$ cat config.mk
export PLATFORM = ihp-sg13g2
export DESIGN_NAME = run_decoder
export DESIGN_NICKNAME = d
export VERILOG_FILES = /design/src/rtl/jpeg_pkg.sv /design/src/rtl/ones_decoder.sv /design/src/rtl/run_decoder.sv
export SDC_FILE = /design/constraint.sdc
export NUM_CORES = 1
export LEC_CHECK = 0
export BUFFER_PORTS_ARGS = -buffer_cell sg13g2_buf_2
export CAP_MARGIN = 25
export CORE_MARGIN = 20
export CORE_UTILIZATION = 30
export CTS_BUF_LIST = sg13g2_buf_8
export DETAILED_ROUTE_END_ITERATION = 6
export PLACE_DENSITY = 0.46
export SYNTH_ARGS = -nofsm -noshare
export SYNTH_HDL_FRONTEND = slang
export SYNTH_SLANG_ARGS = --single-unit
$ cat constraint.sdc
create_clock -name clk -period 1.7 [get_ports clk]
set_input_delay 0.34 -clock clk [delete_from_list [all_inputs] [get_ports clk]]
set_output_delay 0.34 -clock clk [all_outputs]
set_load 0.01 [all_outputs]
$ cat src/rtl/jpeg_pkg.sv
// rtl/jpeg_pkg.sv - shared JPEG block constants, run decoder state and symbol codes
package jpeg_pkg;

   localparam int NCOEF = 64;
   localparam int CW    = 11;

   typedef enum logic [2:0] {
      S_DC,
      S_AC,
      S_RUN,
      S_COEF,
      S_EOB
   } rdec_state_t;

   // {run, size} codes of the two special AC symbols
   localparam logic [7:0] SYM_EOB = 8'h00;
   localparam logic [7:0] SYM_ZRL = 8'hF0;

   typedef logic signed [CW-1:0] coef_t;

endpackage

$ cat src/rtl/ones_decoder.sv
// rtl/ones_decoder.sv - combinational ones-complement amplitude decode (inverse of the encoder-side ones encoder)
module ones_decoder #(
   parameter int WIDTH = 10
) (
   input  logic [WIDTH-1:0]        val,
   input  logic [3:0]              size,
   output logic signed [WIDTH:0]   coef
);

   logic [WIDTH:0] mask;
   logic [WIDTH:0] bits;
   logic [WIDTH:0] top;

   // Top significant bit set means positive; otherwise subtract 2^size-1 (size 0 yields 0)
   always_comb begin
      mask = ~({(WIDTH+1){1'b1}} << size);
      bits = {1'b0, val} & mask;
      top  = mask ^ (mask >> 1);
      coef = (|(bits & top)) ? $signed(bits) : $signed(bits - mask);
   end

endmodule

$ cat src/rtl/run_decoder.sv
// rtl/run_decoder.sv - JPEG run/size/amplitude symbol expander to zigzag coefficients; optional RUN_DECODER_ERR_EN overflow flag
module run_decoder import jpeg_pkg::*; #(
   parameter int NCOEF = jpeg_pkg::NCOEF,
   parameter int CW    = jpeg_pkg::CW
) (
   input  logic                 clk,
   input  logic                 rst,
   input  logic                 ena_in,
   output logic                 rdy_out,
   input  logic signed [CW-1:0] in_dc,
   input  logic [CW-2:0]        in_val,
   input  logic [3:0]           run,
   input  logic [3:0]           size,
   input  logic                 rdy_in,
   output logic                 ena_out,
   output logic signed [CW-1:0] out,
   output logic [5:0]           idx_out,
   output logic                 done,
   output logic                 err
);

   localparam logic [5:0] LAST = 6'(NCOEF - 1);

   rdec_state_t          state, state_nx;
   logic                 live;
   logic [5:0]           idx, idx_nx;
   logic [4:0]           zcnt, zcnt_nx;
   logic                 pend, pend_nx;
   logic signed [CW-1:0] hold, hold_nx;
   logic signed [CW-1:0] amp;

   logic                 accept;
   logic                 xfer;
   logic                 blk_end;
   logic [7:0]           sym;
   logic [4:0]           zrl_len;

   ones_decoder #(.WIDTH(CW-1)) u_amp (
      .val  (in_val),
      .size (size),
      .coef (amp)
   );

   assign accept  = ena_in && rdy_out;
   assign xfer    = ena_out && rdy_in;
   assign blk_end = xfer && (idx == LAST);
   assign sym     = {run, size};
   // A ZRL stands for 16 zeros; any other size-0 run is taken literally
   assign zrl_len = (sym == SYM_ZRL) ? 5'd16 : {1'b0, run};

   // State register; live holds outputs quiet until the first edge after reset
   always_ff @(posedge clk or posedge rst) begin
      if (rst) begin
         state <= S_DC;
         live  <= 1'b0;
         idx   <= '0;
         zcnt  <= '0;
         pend  <= 1'b0;
         hold  <= '0;
      end else begin
         state <= state_nx;
         live  <= 1'b1;
         idx   <= idx_nx;
         zcnt  <= zcnt_nx;
         pend  <= pend_nx;
         hold  <= hold_nx;
      end
   end

   // Next-state and datapath update; a transfer at the last index always restarts the block
   always_comb begin
      state_nx = state;
      idx_nx   = idx;
      zcnt_nx  = zcnt;
      pend_nx  = pend;
      hold_nx  = hold;
      case (state)
         S_DC: begin
            if (accept) begin
               hold_nx  = in_dc;
               state_nx = S_COEF;
            end
         end
         S_AC: begin
            if (accept) begin
               if (sym == SYM_EOB) begin
                  state_nx = S_EOB;
               end else if (size == 4'd0) begin
                  zcnt_nx  = zrl_len;
                  pend_nx  = 1'b0;
                  state_nx = S_RUN;
               end else begin
                  hold_nx  = amp;
                  pend_nx  = 1'b1;
                  zcnt_nx  = {1'b0, run};
                  state_nx = (run != 4'd0) ? S_RUN : S_COEF;
               end
            end
         end
         S_RUN: begin
            if (xfer) begin
               zcnt_nx = zcnt - 5'd1;
               if (zcnt == 5'd1) state_nx = pend ? S_COEF : S_AC;
            end
         end
         S_COEF: begin
            if (xfer) begin
               pend_nx  = 1'b0;
               state_nx = S_AC;
            end
         end
         default: ;
      endcase
      if (xfer) idx_nx = idx + 6'd1;
      if (blk_end) begin
         idx_nx   = '0;
         zcnt_nx  = '0;
         pend_nx  = 1'b0;
         state_nx = S_DC;
      end
   end

   // Outputs decoded from registered state
   always_comb begin
      rdy_out = live && ((state == S_DC) || (state == S_AC));
      ena_out = live && ((state == S_RUN) || (state == S_COEF) || (state == S_EOB));
      out     = (state == S_COEF) ? hold : '0;
      idx_out = idx;
      done    = ena_out && rdy_in && (idx == LAST);
   end

`ifdef RUN_DECODER_ERR_EN
   logic [6:0] need;
   logic [6:0] room;
   logic       err_q;

   assign need = (size == 4'd0) ? {2'b00, zrl_len} : ({3'b000, run} + 7'd1);
   assign room = 7'(NCOEF) - {1'b0, idx};

   // Sticky flag: a symbol asking for more positions than the block has left
   always_ff @(posedge clk or posedge rst) begin
      if (rst)                                          err_q <= 1'b0;
      else if (accept && (state == S_AC) && need > room) err_q <= 1'b1;
   end

   assign err = err_q;
`else
   assign err = 1'b0;
`endif

endmodule

==> results.md, run 1 <==
- The minimum clock period is 1.54 ns.
- The global-route total usage across every layer is 0.0550.
- The net count after synthesis is 342.
- The die area is 0.0249 sq mm.
- The clock arrives with 0.00339 ns of skew.
- TritonCTS built the clock tree.
- Counting every sink on the clock net gives 27.
- Across the placement rows, the number of tap cells is 0.
- The via count is 2,412.
- The classification of the worst setup path is primary input to flop.
- The power density over cell area is 564 mW/mm^2.
- The final worst-path cycle share is 0.904.
- The internal portion of total power is 1.92 mW.
- Among all flip-flop cells after synthesis, the most frequent one is dfrbpq_1.
- After clock tree synthesis, the clock-pin slew on the worst setup and hold paths is 0.03 ns.
- From left edge to right edge, the die measures 158 um.
- The slowest stage of the critical path is the nor4_2 cell.
- 54 I/O pins were placed.
- The area overhead of the layout relative to synthesis is 18.0%.
- The worst path required time is 1.72 ns.
- The number of setup violations in the final report is 0.
- In this design, the stage delay of the slowest critical-path cell is 0.27 ns.
- The number of max-fanout violations in the final report is 0.
- Once detail routing completed, the nets flagged for antenna violations numbered 0.
- Together, buffers and inverters on the worst path number 1.
- The cell count after synthesis came out at 309.
- The count of non-filler cells in the finished layout is 399.
- The number of core rows is 30.
- The run finished with clean final reports.
- The path class of the lowest-slack min-delay path is flop to flop.
- Summed over all instances, the cell type with the most area after synthesis is dfrbpq_1.
- The combinational power share is 0.376.
- The switching fraction of total power is 0.307.
- The pin count of the biggest net entering global routing is 9.
- At the pin with the least slew margin, the transition time is 0.341 ns.
- Buffers inserted to repair hold after CTS numbered 0.
- The number of antenna diodes in the final layout is 0.
- The vertical extent of the die is 158 um.
- The global-route wire length before repair is 15,500 um.
- Setup repair after global routing left no endpoint under its margin.
- The final-report max-slew violation count was 0.
- For this run, the detailed router's first-pass iteration total came to 5.
- IR analysis of the VDD net gives a maximum drop of 6850 uV.
- The via count of the first global-routing pass was 2,504.
- The kind of cell adding the most delay to the critical path is simple AND/OR/NAND/NOR gates.
- The root buffer cell chosen for the clock tree is buf_8.
- The H-tree depth is 2.
- The sequential area share after synthesis is 0.318.
- The design draws 2.77 mW.
- The count of input and output buffers is 52.
- The number of different library cells in the post-synthesis netlist is 37.
- The critical path goes through buf_2, nor3_2, a22oi_1, nor4_2, nand4_1, a221oi_1, nand3b_1, nor2b_1.
- The net switching power of the design is 850 uW.
- The wire-length estimate of the detail-placed layout is 8380 um.
- Routability-driven placement finished with a final weighted congestion of 0.486.
- The remaining routing DRC violations is 0.
- The routed length per instance is 25.2 um.
- The source-to-sink clock delay at the later pin of the worst-skew pair is 0.15 ns.
- In this run the cell area of the synthesized design comes to 0.00417 sq mm.
- Sorting the synthesized cells by area gives the leading types as dfrbpq_1 32%, o21ai_1 6.3%, and2_1 5.4%.
- The leakage power figure is 541 nW.
- The kind of end point of the critical path is a flop.
- The number of hold violations in the final report was 0.
- The reported max-cap violation count is 0.
- Synthesis inferred 27 register bits.
- The worst setup path is launched from a primary input.
- The fmax is 651 MHz.
- The max-slew headroom at the worst pin is 0.864.
- The number of antenna violations at the first check in global routing is 0.
- The share of total power dissipated in sequential elements is 0.489.
- The total area inside the core boundary comes to 0.0133 sq mm.
- After detailed placement, the design holds a cell count of 392.
- In this run the deepest clock path goes through 2 buffers.
- For this configuration, the core starts out at a cell density of 0.312.
- Of the cells placed in the final design, the portion with a size suffix greater than 1 is 0.190.
- The maximum net fanout on the critical path is 7.
- The DRC violation total after the first TritonRoute iteration is 118.
- The vias per cell is 6.05.
- In this run the mean area of a mapped cell was 13.5 sq um.
- The arrival time of the worst setup path is 1.56 ns.
- The share of total power dissipated in the clock network is 0.135.
- For this run, the number of Yosys warnings is 1.
- The leftover overflow at the end of global routing is 0.
- The top cell type's share of synthesized area is 0.318.
- The CTS buffer count is 5.
- At the end of the flow, the number of nets in the layout was 433.
- The final layout contains routed wiring with a total length of 10,100 um.
per-layer routing:
| metal | up-vias | track usage | wire length [um] |
|---|---|---|---|
| Metal4 | 0 | 0 | 162 |
| Metal2 | 1079 | 0.139 | 5490 |
| Metal3 | 38 | 0.0866 | 4400 |
| Metal5 | - | 0 | 0 |
| Metal1 | 1295 | - | - |
cell type report:
cell class	count	area, sq um
sequential	27	1320
clock buffer	5	118
clock inverter	1	5.44
inverter	15	83.5
tie	2	14.5
multi-input combinational	249	2510
fill	905	8420
timing repair buffer	100	862
cell usage after synthesis, types with 2 or more instances:
library cell / number
a221oi_1: 11
buf_8: 6
and4_1: 2
xor2_1: 4
buf_2: 3
nor3_1: 16
and2_1: 25
a22oi_1: 11
nor4_2: 2
nand4_1: 4
nand2b_1: 11
o21ai_1: 29
nor4_1: 2
nor2_1: 22
nand3_1: 15
buf_4: 2
a21oi_1: 17
a21o_1: 9
and3_1: 6
buf_1: 5
mux2_1: 7
inv_1: 14
nor2b_1: 5
xnor2_1: 6
nand2_1: 27
or2_1: 6
dfrbpq_1: 27
nor2_2: 2
nand3b_1: 5
power groups by stage:
stage	Combinational (mW)	Clock, mW	Sequential (mW)
after floorplan	0.706	0	1.33
after global placement	1.05	0	1.37
final	1.04	0.373	1.36
after global routing	1.17	0.412	1.38
after CTS	1.05	0.388	1.36
after detailed placement	1.05	0	1.36
registers in the layout, indices dropped and copies added (netlist names):
| name | cells |
|---|---|
| hold | 11 |
| idx_out | 6 |
| zcnt | 5 |
| state | 3 |
| live | 1 |
| pend | 1 |
what timing repair did:
action / in CTS / in global routing
hold endpoints to repair: 0 / 0
gates resized for setup: 0 / 1
setup buffers: 0 / 1
setup endpoints to repair: 0 / 7
worst min-delay path, cell delays in order (launching register included):
cell and delay (ns):
dfrbpq_1 0.18, nand2_1 0.03, o21ai_1 0.04
kinds of logic after synthesis:
family | count (synthesis) | synth area share
other | 2 | 0.00348
XOR/XNOR | 10 | 0.0348
buffers and inverters | 31 | 0.0762
flip-flops | 27 | 0.318
AO/OA/AOI/OAI | 78 | 0.198
AND/OR/NAND/NOR | 154 | 0.339
multiplexers | 7 | 0.0305
stage by stage:
step | hold WS [ns] | setup TNS, ns | instance area, sq um | utilization | worst slack [ns]
5_1_grt | 0.298 | 0 | 4920 | 0.369 | 0.00399
3_5_place_dp | 0.277 | -0.0537 | 4780 | 0.359 | -0.0276
3_3_place_gp | 0.273 | -0.00560 | 4780 | 0.359 | -0.00560
4_1_cts | 0.287 | 0 | 4910 | 0.368 | 0.0476
6_report | 0.281 | 0 | 4920 | 0.369 | 0.163
2_1_floorplan | 0.262 | 0 | 4170 | - | 0.126
path summary, 6_finish.rpt:
| check | start | end | slack, ns | cells after the start |
|---|---|---|---|---|
| max | size[2] | hold[9] | 0.16 | 8 |
| min | hold[6] | hold[6] | 0.28 | 2 |
| max reg2reg | state[1] | hold[5] | 0.19 | 8 |
| min reg2reg | hold[6] | hold[6] | 0.28 | 2 |
| max in group asynchronous | rst | state[0] | 0.83 | 3 |
| min in group asynchronous | rst | state[1] | 0.57 | 2 |
cells in the final DEF, fill, tap and decap left out, types with 15 or more instances in the layout:
cell / count
o21ai_1: 29
buf_1: 39
nor3_1: 16
and2_1: 25
dfrbpq_1: 27
a21oi_1: 17
inv_1: 15
nand2_1: 27
nand3_1: 15
buf_2: 58
nor2_1: 22
No activity file was read; power rests on OpenSTA's default activity.
==> run 2, diff against run 1 <==
Settings changed: ABC_AREA set to 1, PLACE_DENSITY 0.46 to 0.47.
==> results.md, run 2 <==
- The repair_antennas step left the layout with diodes totalling 0.
- The worst-margin pin slew is 0.259 ns.
- The post-synthesis simple-gate area fraction is 0.374.
- The flip-flop cell with the highest count after synthesis is dfrbpq_1.
- In the global route stage, Metal2 resource usage came out at 0.132.
- Of the total power, the clock network draws 0.283.
- The critical path contains buffers and inverters numbering 3 combined.
- The cell count after synthesis came out at 325.
- For this design the ratio of total power to cell area is 290 mW/mm^2.
- The placed instance count is 400.
- Averaged over all synthesized cells, the footprint is 11.7 sq um.
- The first global-routing pass estimated 14,200 um of wire.
- Grouping stages by cell kind, the critical path spends the most delay in simple AND/OR/NAND/NOR gates.
- The tightest min-delay check is of the flop to flop type.
- The via count of the first global-routing pass came to 2,406.
- The classification of the worst setup path is primary input to flop.
- The share of power burned in registers is 0.615.
- The remaining routing DRC violations is 0.
- The highest-delay cell along the critical path is nand3_1.
- Setup violations remaining at the end of the flow were counted as 0.
- Of the cells placed in the final design, the portion with a size suffix greater than 1 is 0.201.
- The final-report max-slew violation count is 0.
- The register-to-register setup slack is 0.18 ns.
- The horizontal extent of the die is 152 um.
- The maximum net fanout on the critical path is 4.
- The dominant cell type by count on the critical path is nand3_1.
- The post-synthesis cell type with the largest combined area is dfrbpq_1.
- The highest cell delay on the worst timing path is 0.17 ns.
- The post-route worst hold slack is 0.293 ns.
- The number of hold buffers added after CTS was 0.
- The worst hold path passes through 2 cells.
- The placed instances occupy a cell area of 0.00442 sq mm.
- The filler cell count is 872.
- The routability congestion estimate from global placement is 0.513.
- The pre-CTS setup slack is -0.0170 ns.
- The count of yosys warnings during synthesis is 1.
- The main combinational cell family by area after synthesis is simple AND/OR/NAND/NOR gates.
- The post-synthesis cell area is 0.00380 sq mm.
- The area inside the core boundary is 0.0123 sq mm.
- For this run, the top clock speed supported by timing is 640 MHz.
- Of the total power, the share spent switching nets is 0.178.
- The worst path required time is 1.72 ns.
- The boundary pin count is 54.
- The final cell utilization of the core is 0.372.
- The worst setup path is captured at a flop.
- Of the post-synthesis cell area, the dominant cell type holds 0.348.
- Clock tree synthesis inserted a total of 5 buffers.
- The number of hold violations in the final report is 0.
- The count of state elements after synthesis is 27.
- The initialized floorplan defines 29 standard-cell rows.
- Counting every sink on the clock net gives 27.
- For this run, the detailed router's first-pass iteration total came to 4.
- At the later pin of the worst-skew pair, clock insertion delay measures 0.15 ns.
- The arrival time of the worst setup path is 1.58 ns.
- For this block, the initial DRC count from the detailed router was 84.
- The launch point of the worst hold path is hold[9].
- In this run the tightest slew margin relative to its limit is 0.897.
- The half-perimeter wire length of the detailed placement result is 7420 um.
- By count the netlist is led by 50 x inv_1, 50 x nand2_1, 34 x nor2_1, 33 x o21ai_1, 28 x nand3_1.
- At the end of the flow, the number of nets in the layout was 441.
- The initial utilization of the core area, before any placement, comes to 0.308.
- In the routed layout, each cell is associated on average with a via count of 5.49.
- The register with the most flip-flops in the layout has 11 of them.
- The worst setup path is launched from a primary input.
- The final worst-path cycle share is 0.919.
- The TritonCTS clock tree is done.
- The signal on the critical path passes through buf_2, nor2_2, nand3_1, nand2_2, nand3_1, nor3_2, nand3_1, inv_1, buf_1, o21ai_1, o21ai_1, nand2_1, a21oi_1.
- After clock tree synthesis, the clock-pin slew on the worst setup and hold paths is 0.03 ns.
- For this run, global-route usage on Metal3 was measured as 0.0842.
- The worst flop-to-flop path endpoint is hold[3].
- In the layout the commonest cells are 57 x buf_2, 51 x inv_1, 48 x nand2_1.
- Entering global routing, the biggest net connects 9 pins.
- The startpoint of the lowest-slack register-to-register path is state[1].
- The combinational power share is 0.102.
- In this run the number of H-tree levels came out at 2.
- The number of antenna violations at the first check in global routing is 0.
- After routing, the total negative slack on setup checks comes to 0 ns.
- The synthesized netlist contains 29 unique library cells.
- After layout, the minimum clock period comes to 1.56 ns.
- The end point of the worst hold path is hold[9].
- The flow inserted 0 tap cells.
- In this run the tool buffered the top-level ports with 52 buffer cells.
- With fillers left out, the area of the finished cells amounts to 0.00458 sq mm.
- The Metal4 demand-to-capacity share in global routing is 0.
- In the post-route analysis, the smallest setup slack over all paths is 0.138 ns.
- The routed length per instance is 21.6 um.
- The internal portion of total power is 1.09 mW.
- The number of buffers on the longest clock path is 2.
- Clock skew on the completed layout was measured at 0.00256 ns.
- The flow ran to the end, and the final reports show no timing, DRC or antenna violations.
- The floorplan step defined a die boundary enclosing 0.0233 sq mm.
- In this run the power spent charging and discharging nets is 237 uW.
- The library cell used most frequently in the layout, excluding fill and tap cells, is buf_2.
- For this run, the total global-route usage over all layers was measured as 0.0527.
- The worst-case IR drop observed on VDD is 4160 uV.
- The total overflow left after global routing is 0.
- When the netlist entered floorplanning its net count stood at 358.
- The register name with the most flops is hold.
- In this run the most used layer during global routing was Metal2.
- The number of max-fanout violations in the final report came to 0.
- The complex-gate fraction of the synthesized area is 0.152.
- In this run the remaining antenna-violating nets after routing total 0.
- The sequential area share after synthesis is 0.348.
- For the worst flop-to-flop path, the logic depth is 14.
- Max-cap violations in this run came to 0.
- The via count is 2,236.
- Summing internal, switching and leakage power gives 1.33 mW.
- Ranked by total cell area, the synthesized netlist is headed by dfrbpq_1 35%, nand2_1 9.6%, o21ai_1 7.9%.
- The leakage power figure is 489 nW.
- Compared with the post-synthesis result, the final layout area differs by 20.7%.
- The total wirelength of the detailed-routed design is 8810 um.
- The vertical extent of the die is 152 um.
- The tree is rooted in a buf_8.
- The synthesized-area fraction occupied by xor and xnor cells is 0.0153.
- The portion of synthesized area spent on multiplexers is 0.
- The count of non-filler cells in the finished layout is 407.
run 2: changes by cell type in the layout (fill, tap and decap cells not counted), sizes merged, moves of 6 or more:
cell	change
a21o	-8
a221oi	-11
a22oi	-6
and2	-24
buf	-15
inv	+39
mux2	-7
nand2	+25
nand3	+13
nor2	+14
nor2b	+9
nor3	-7
or2	-6
run 2: worst reg2reg max path, stage delays in order, from the launching register on:
cell	delay (ns)
dfrbpq_1	0.21
nor2_1	0.11
buf_1	0.13
inv_1	0.08
nor2_1	0.09
nand2_1	0.10
inv_1	0.05
nor3_1	0.05
nor2_1	0.10
inv_1	0.06
nor2_2	0.08
buf_2	0.13
buf_2	0.11
nand3_1	0.08
o21ai_1	0.04
run 2: layer usage:
metal	wire length (um)	part of all wire
Metal5	0	0
Metal4	89	0.010
Metal3	3800	0.43
Metal2	4920	0.56
run 2: power by group through the flow:
stage	combinational [mW]	sequential, mW	clock, mW
detailed placement	0.135	0.826	0
floorplan	0.0774	0.826	0
global placement	0.135	0.826	0
finish	0.136	0.818	0.377
global route	0.152	0.817	0.408
CTS	0.135	0.818	0.388
run 2: worst max-delay path by stage:
stage | from | end | slack, ns | cells after the start
finish | size[2] | hold[7] | 0.14 | 13
global route | size[2] | hold[7] | -0.002 | 13
floorplan | size[2] | hold[10] | 0.21 | 12
global placement | size[2] | hold[8] | -0.004 | 15
detailed placement | size[1] | hold[8] | -0.02 | 15
CTS | state[0] | done | 0.03 | 9
run 2: final cells by class:
type	instances	area (sq um)	share of cell area
clock buffer	5	118	0.0257
clock inverter	1	5.44	0.00119
inverter	54	301	0.0657
multi-input combinational	233	2080	0.455
sequential	27	1320	0.289
tie	2	14.5	0.00317
timing repair buffer	85	737	0.161
run 2: kinds of logic (layout without fill, tap and decap cells):
group | Yosys count | in the layout
flip-flops | 27 | 27
XOR/XNOR | 4 | 4
AND/OR/NAND/NOR | 167 | 167
buffers and inverters | 63 | 145
AO/OA/AOI/OAI | 62 | 62
other | 2 | 2
run 2: what timing repair did:
| action | in CTS | in global routing |
|---|---|---|
| setup buffers | 0 | 1 |
| setup endpoints to repair | 1 | 5 |
| gates resized for setup | 1 | 6 |
| pin swaps | 0 | 5 |
==> run 3, diff against run 2 <==
Settings changed: ABC_AREA 1 to not set, CELL_PAD_IN_SITES_DETAIL_PLACEMENT set to 0, CELL_PAD_IN_SITES_GLOBAL_PLACEMENT set to 1, PLACE_DENSITY 0.47 to 0.58.
==> results.md, run 3 (synthesis gave the netlist of run 1 again) <==
- The area inside the core boundary is 0.0133 sq mm.
- The horizontal extent of the die is 158 um.
- Leaving out fill and tap cells, the most frequent cells in the layout are 56 x buf_2, 45 x buf_1, 29 x o21ai_1.
- The power density over cell area is 562 mW/mm^2.
- The post-route worst hold slack is 0.281 ns.
- In the post-route analysis, the smallest setup slack over all paths is 0.144 ns.
- Based on the critical path, the design can be clocked at up to 643 MHz.
- The die covers 0.0249 sq mm.
- The final-report max-slew violation count is 0.
- In this run the core area contains 30 standard-cell rows.
- The vertical extent of the die is 158 um.
- The final worst-path cycle share is 0.915.
- For this configuration, the core starts out at a cell density of 0.312.
- The total cell area at the placement stage is 0.00478 sq mm.
- The first TritonRoute pass finished after 4 iterations.
- The clock passes through at most 2 buffers.
- For the pin with the worst max-slew slack, the measured transition is 0.312 ns.
- The tree is rooted in a buf_8.
- The worst setup path is of the flop to flop kind.
- STA puts the critical path data required time at 1.72 ns.
- The number of max-fanout violations in the final report is 0.
- In this run the tool buffered the top-level ports with 52 buffer cells.
- The number of diodes added for antenna fixing is 0.
- The register name with the most flops is hold.
- The number of antenna violations at the first check in global routing was 0.
- The pre-CTS setup slack is -0.00444 ns.
- STA classifies the critical path endpoint as a flop.
- The final cell utilization of the core is 0.370.
- The proportion of layout cells with a drive suffix above 1 is 0.182.
- The half-perimeter wire length of the detailed placement result is 8270 um.
- Across the placement rows, the number of tap cells is 0.
- Counting the buffers created by CTS gives 5.
- The count of non-filler cells in the finished layout is 402.
- The first global-routing pass estimated 15,400 um of wire.
- After detailed routing, the number of remaining DRC violations is 0.
- The total power of the final layout is 2.77 mW.
- The area overhead of the layout relative to synthesis is 18.3%.
- The routed length per instance is 24.7 um.
- The worst setup path is launched from a flop.
- The global-route total usage across every layer is 0.0543.
- The total wirelength of the detailed-routed design is 9930 um.
- The via count of the first global-routing pass is 2,436.
- CTS built an H-tree with a depth of 2.
- The TritonCTS clock tree is done.
- Routability-driven placement finished with a final weighted congestion of 0.483.
- The max-slew headroom at the worst pin is 0.876.
- The smallest clock period supported by the final layout is computed as 1.56 ns.
- Between clock sinks in the finished design, the worst skew comes to 0.00447 ns.
- The cell area after layout is 0.00493 sq mm.
- The number of setup violations in the final report is 0.
- Clock-pin slew was measured on the worst setup and hold paths at 0.03 ns.
- The first routing iteration left 164 violations.
- Clock latency on the worst-skew pair, taken at its later pin, is 0.15 ns.
- Setup repair after global routing left no endpoint under its margin.
- The library cell used most frequently in the layout, excluding fill and tap cells, is buf_2.
- At the end of the flow, the number of nets in the layout was 436.
- Across the run, the number of max-cap violations was 0.
- The arrival time of the worst setup path is 1.57 ns.
- In this run the worst path has a maximum fanout of 8.
- After detailed routing, the number of vias per cell comes to 6.08.
- The CTS sink count is 27.
- The boundary pin count is 54.
- The path class of the lowest-slack min-delay path is flop to flop.
- The post-detailed-route count of antenna-violating nets is 0.
- Summed over all cells, the static leakage comes to 540 nW.
- The flow ran to the end, and the final reports show no timing, DRC or antenna violations.
- The leftover overflow at the end of global routing is 0.
- The count of cells along the worst register-to-register path is 9.
- The register with the most flip-flops in the layout has 11 of them.
- The peak ir drop on the vdd network is 9420 uV.
- Across all layers, the routed design uses 2,445 vias.
- The aggregate negative setup slack is 0 ns.
- The worst hold path depth is 2.
- The number of hold violations in the final report is 0.
- Including well taps, the total number of placed cells is 392.
- Entering global routing, the biggest net connects 9 pins.
## run 3: repair_timing
action / 4_1_cts / 5_1_grt
hold endpoints to repair: 0 / 0
setup buffers: 0 / 4
hold buffers: 0 / 0
resized for setup: 0 / 0
endpoints found under the setup margin: 0 / 6
## run 3: worst paths after layout
check | from | end | slack [ns]
worst min-delay path | hold[3] | hold[3] | 0.28
worst min register to register | hold[3] | hold[3] | 0.28
min in group asynchronous | rst | hold[9] | 0.54
worst max-delay path | state[1] | hold[6] | 0.14
max in group asynchronous | rst | hold[2] | 0.86
worst max register to register | state[1] | hold[6] | 0.14
## run 3: worst max-delay path: stages (launching register included)
cell      delay [ns]
dfrbpq_1        0.24
nor2b_2         0.15
a21o_2          0.10
nand4_1         0.17
a221oi_1        0.18
buf_2           0.14
buf_1           0.16
buf_1           0.13
o21ai_1         0.07
o21ai_1         0.08
## run 3: report_power, final
part,switching (mW),internal (mW)
Combinational,0.563,0.476
Sequential,0.133,1.22
Clock,0.155,0.219
## run 3: routing by layer
layer / vias up / share of wire / wire [um] / global-route usage
Metal2: 1101 / 0.53 / 5240 / 0.138
Metal5: - / 0 / 0 / 0
Metal3: 46 / 0.44 / 4410 / 0.0850
Metal4: 0 / 0.028 / 274 / 0
Metal1: 1298 / - / - / -
## run 3: area by class of cell
type | instances | area, sq um
Clock inverter | 1 | 5.44
Sequential cell | 27 | 1320
Fill cell | 908 | 8410
Timing Repair Buffer | 103 | 873
Inverter | 15 | 83.5
Clock buffer | 5 | 118
Multi-Input combinational cell | 249 | 2510
Tie cell | 2 | 14.5
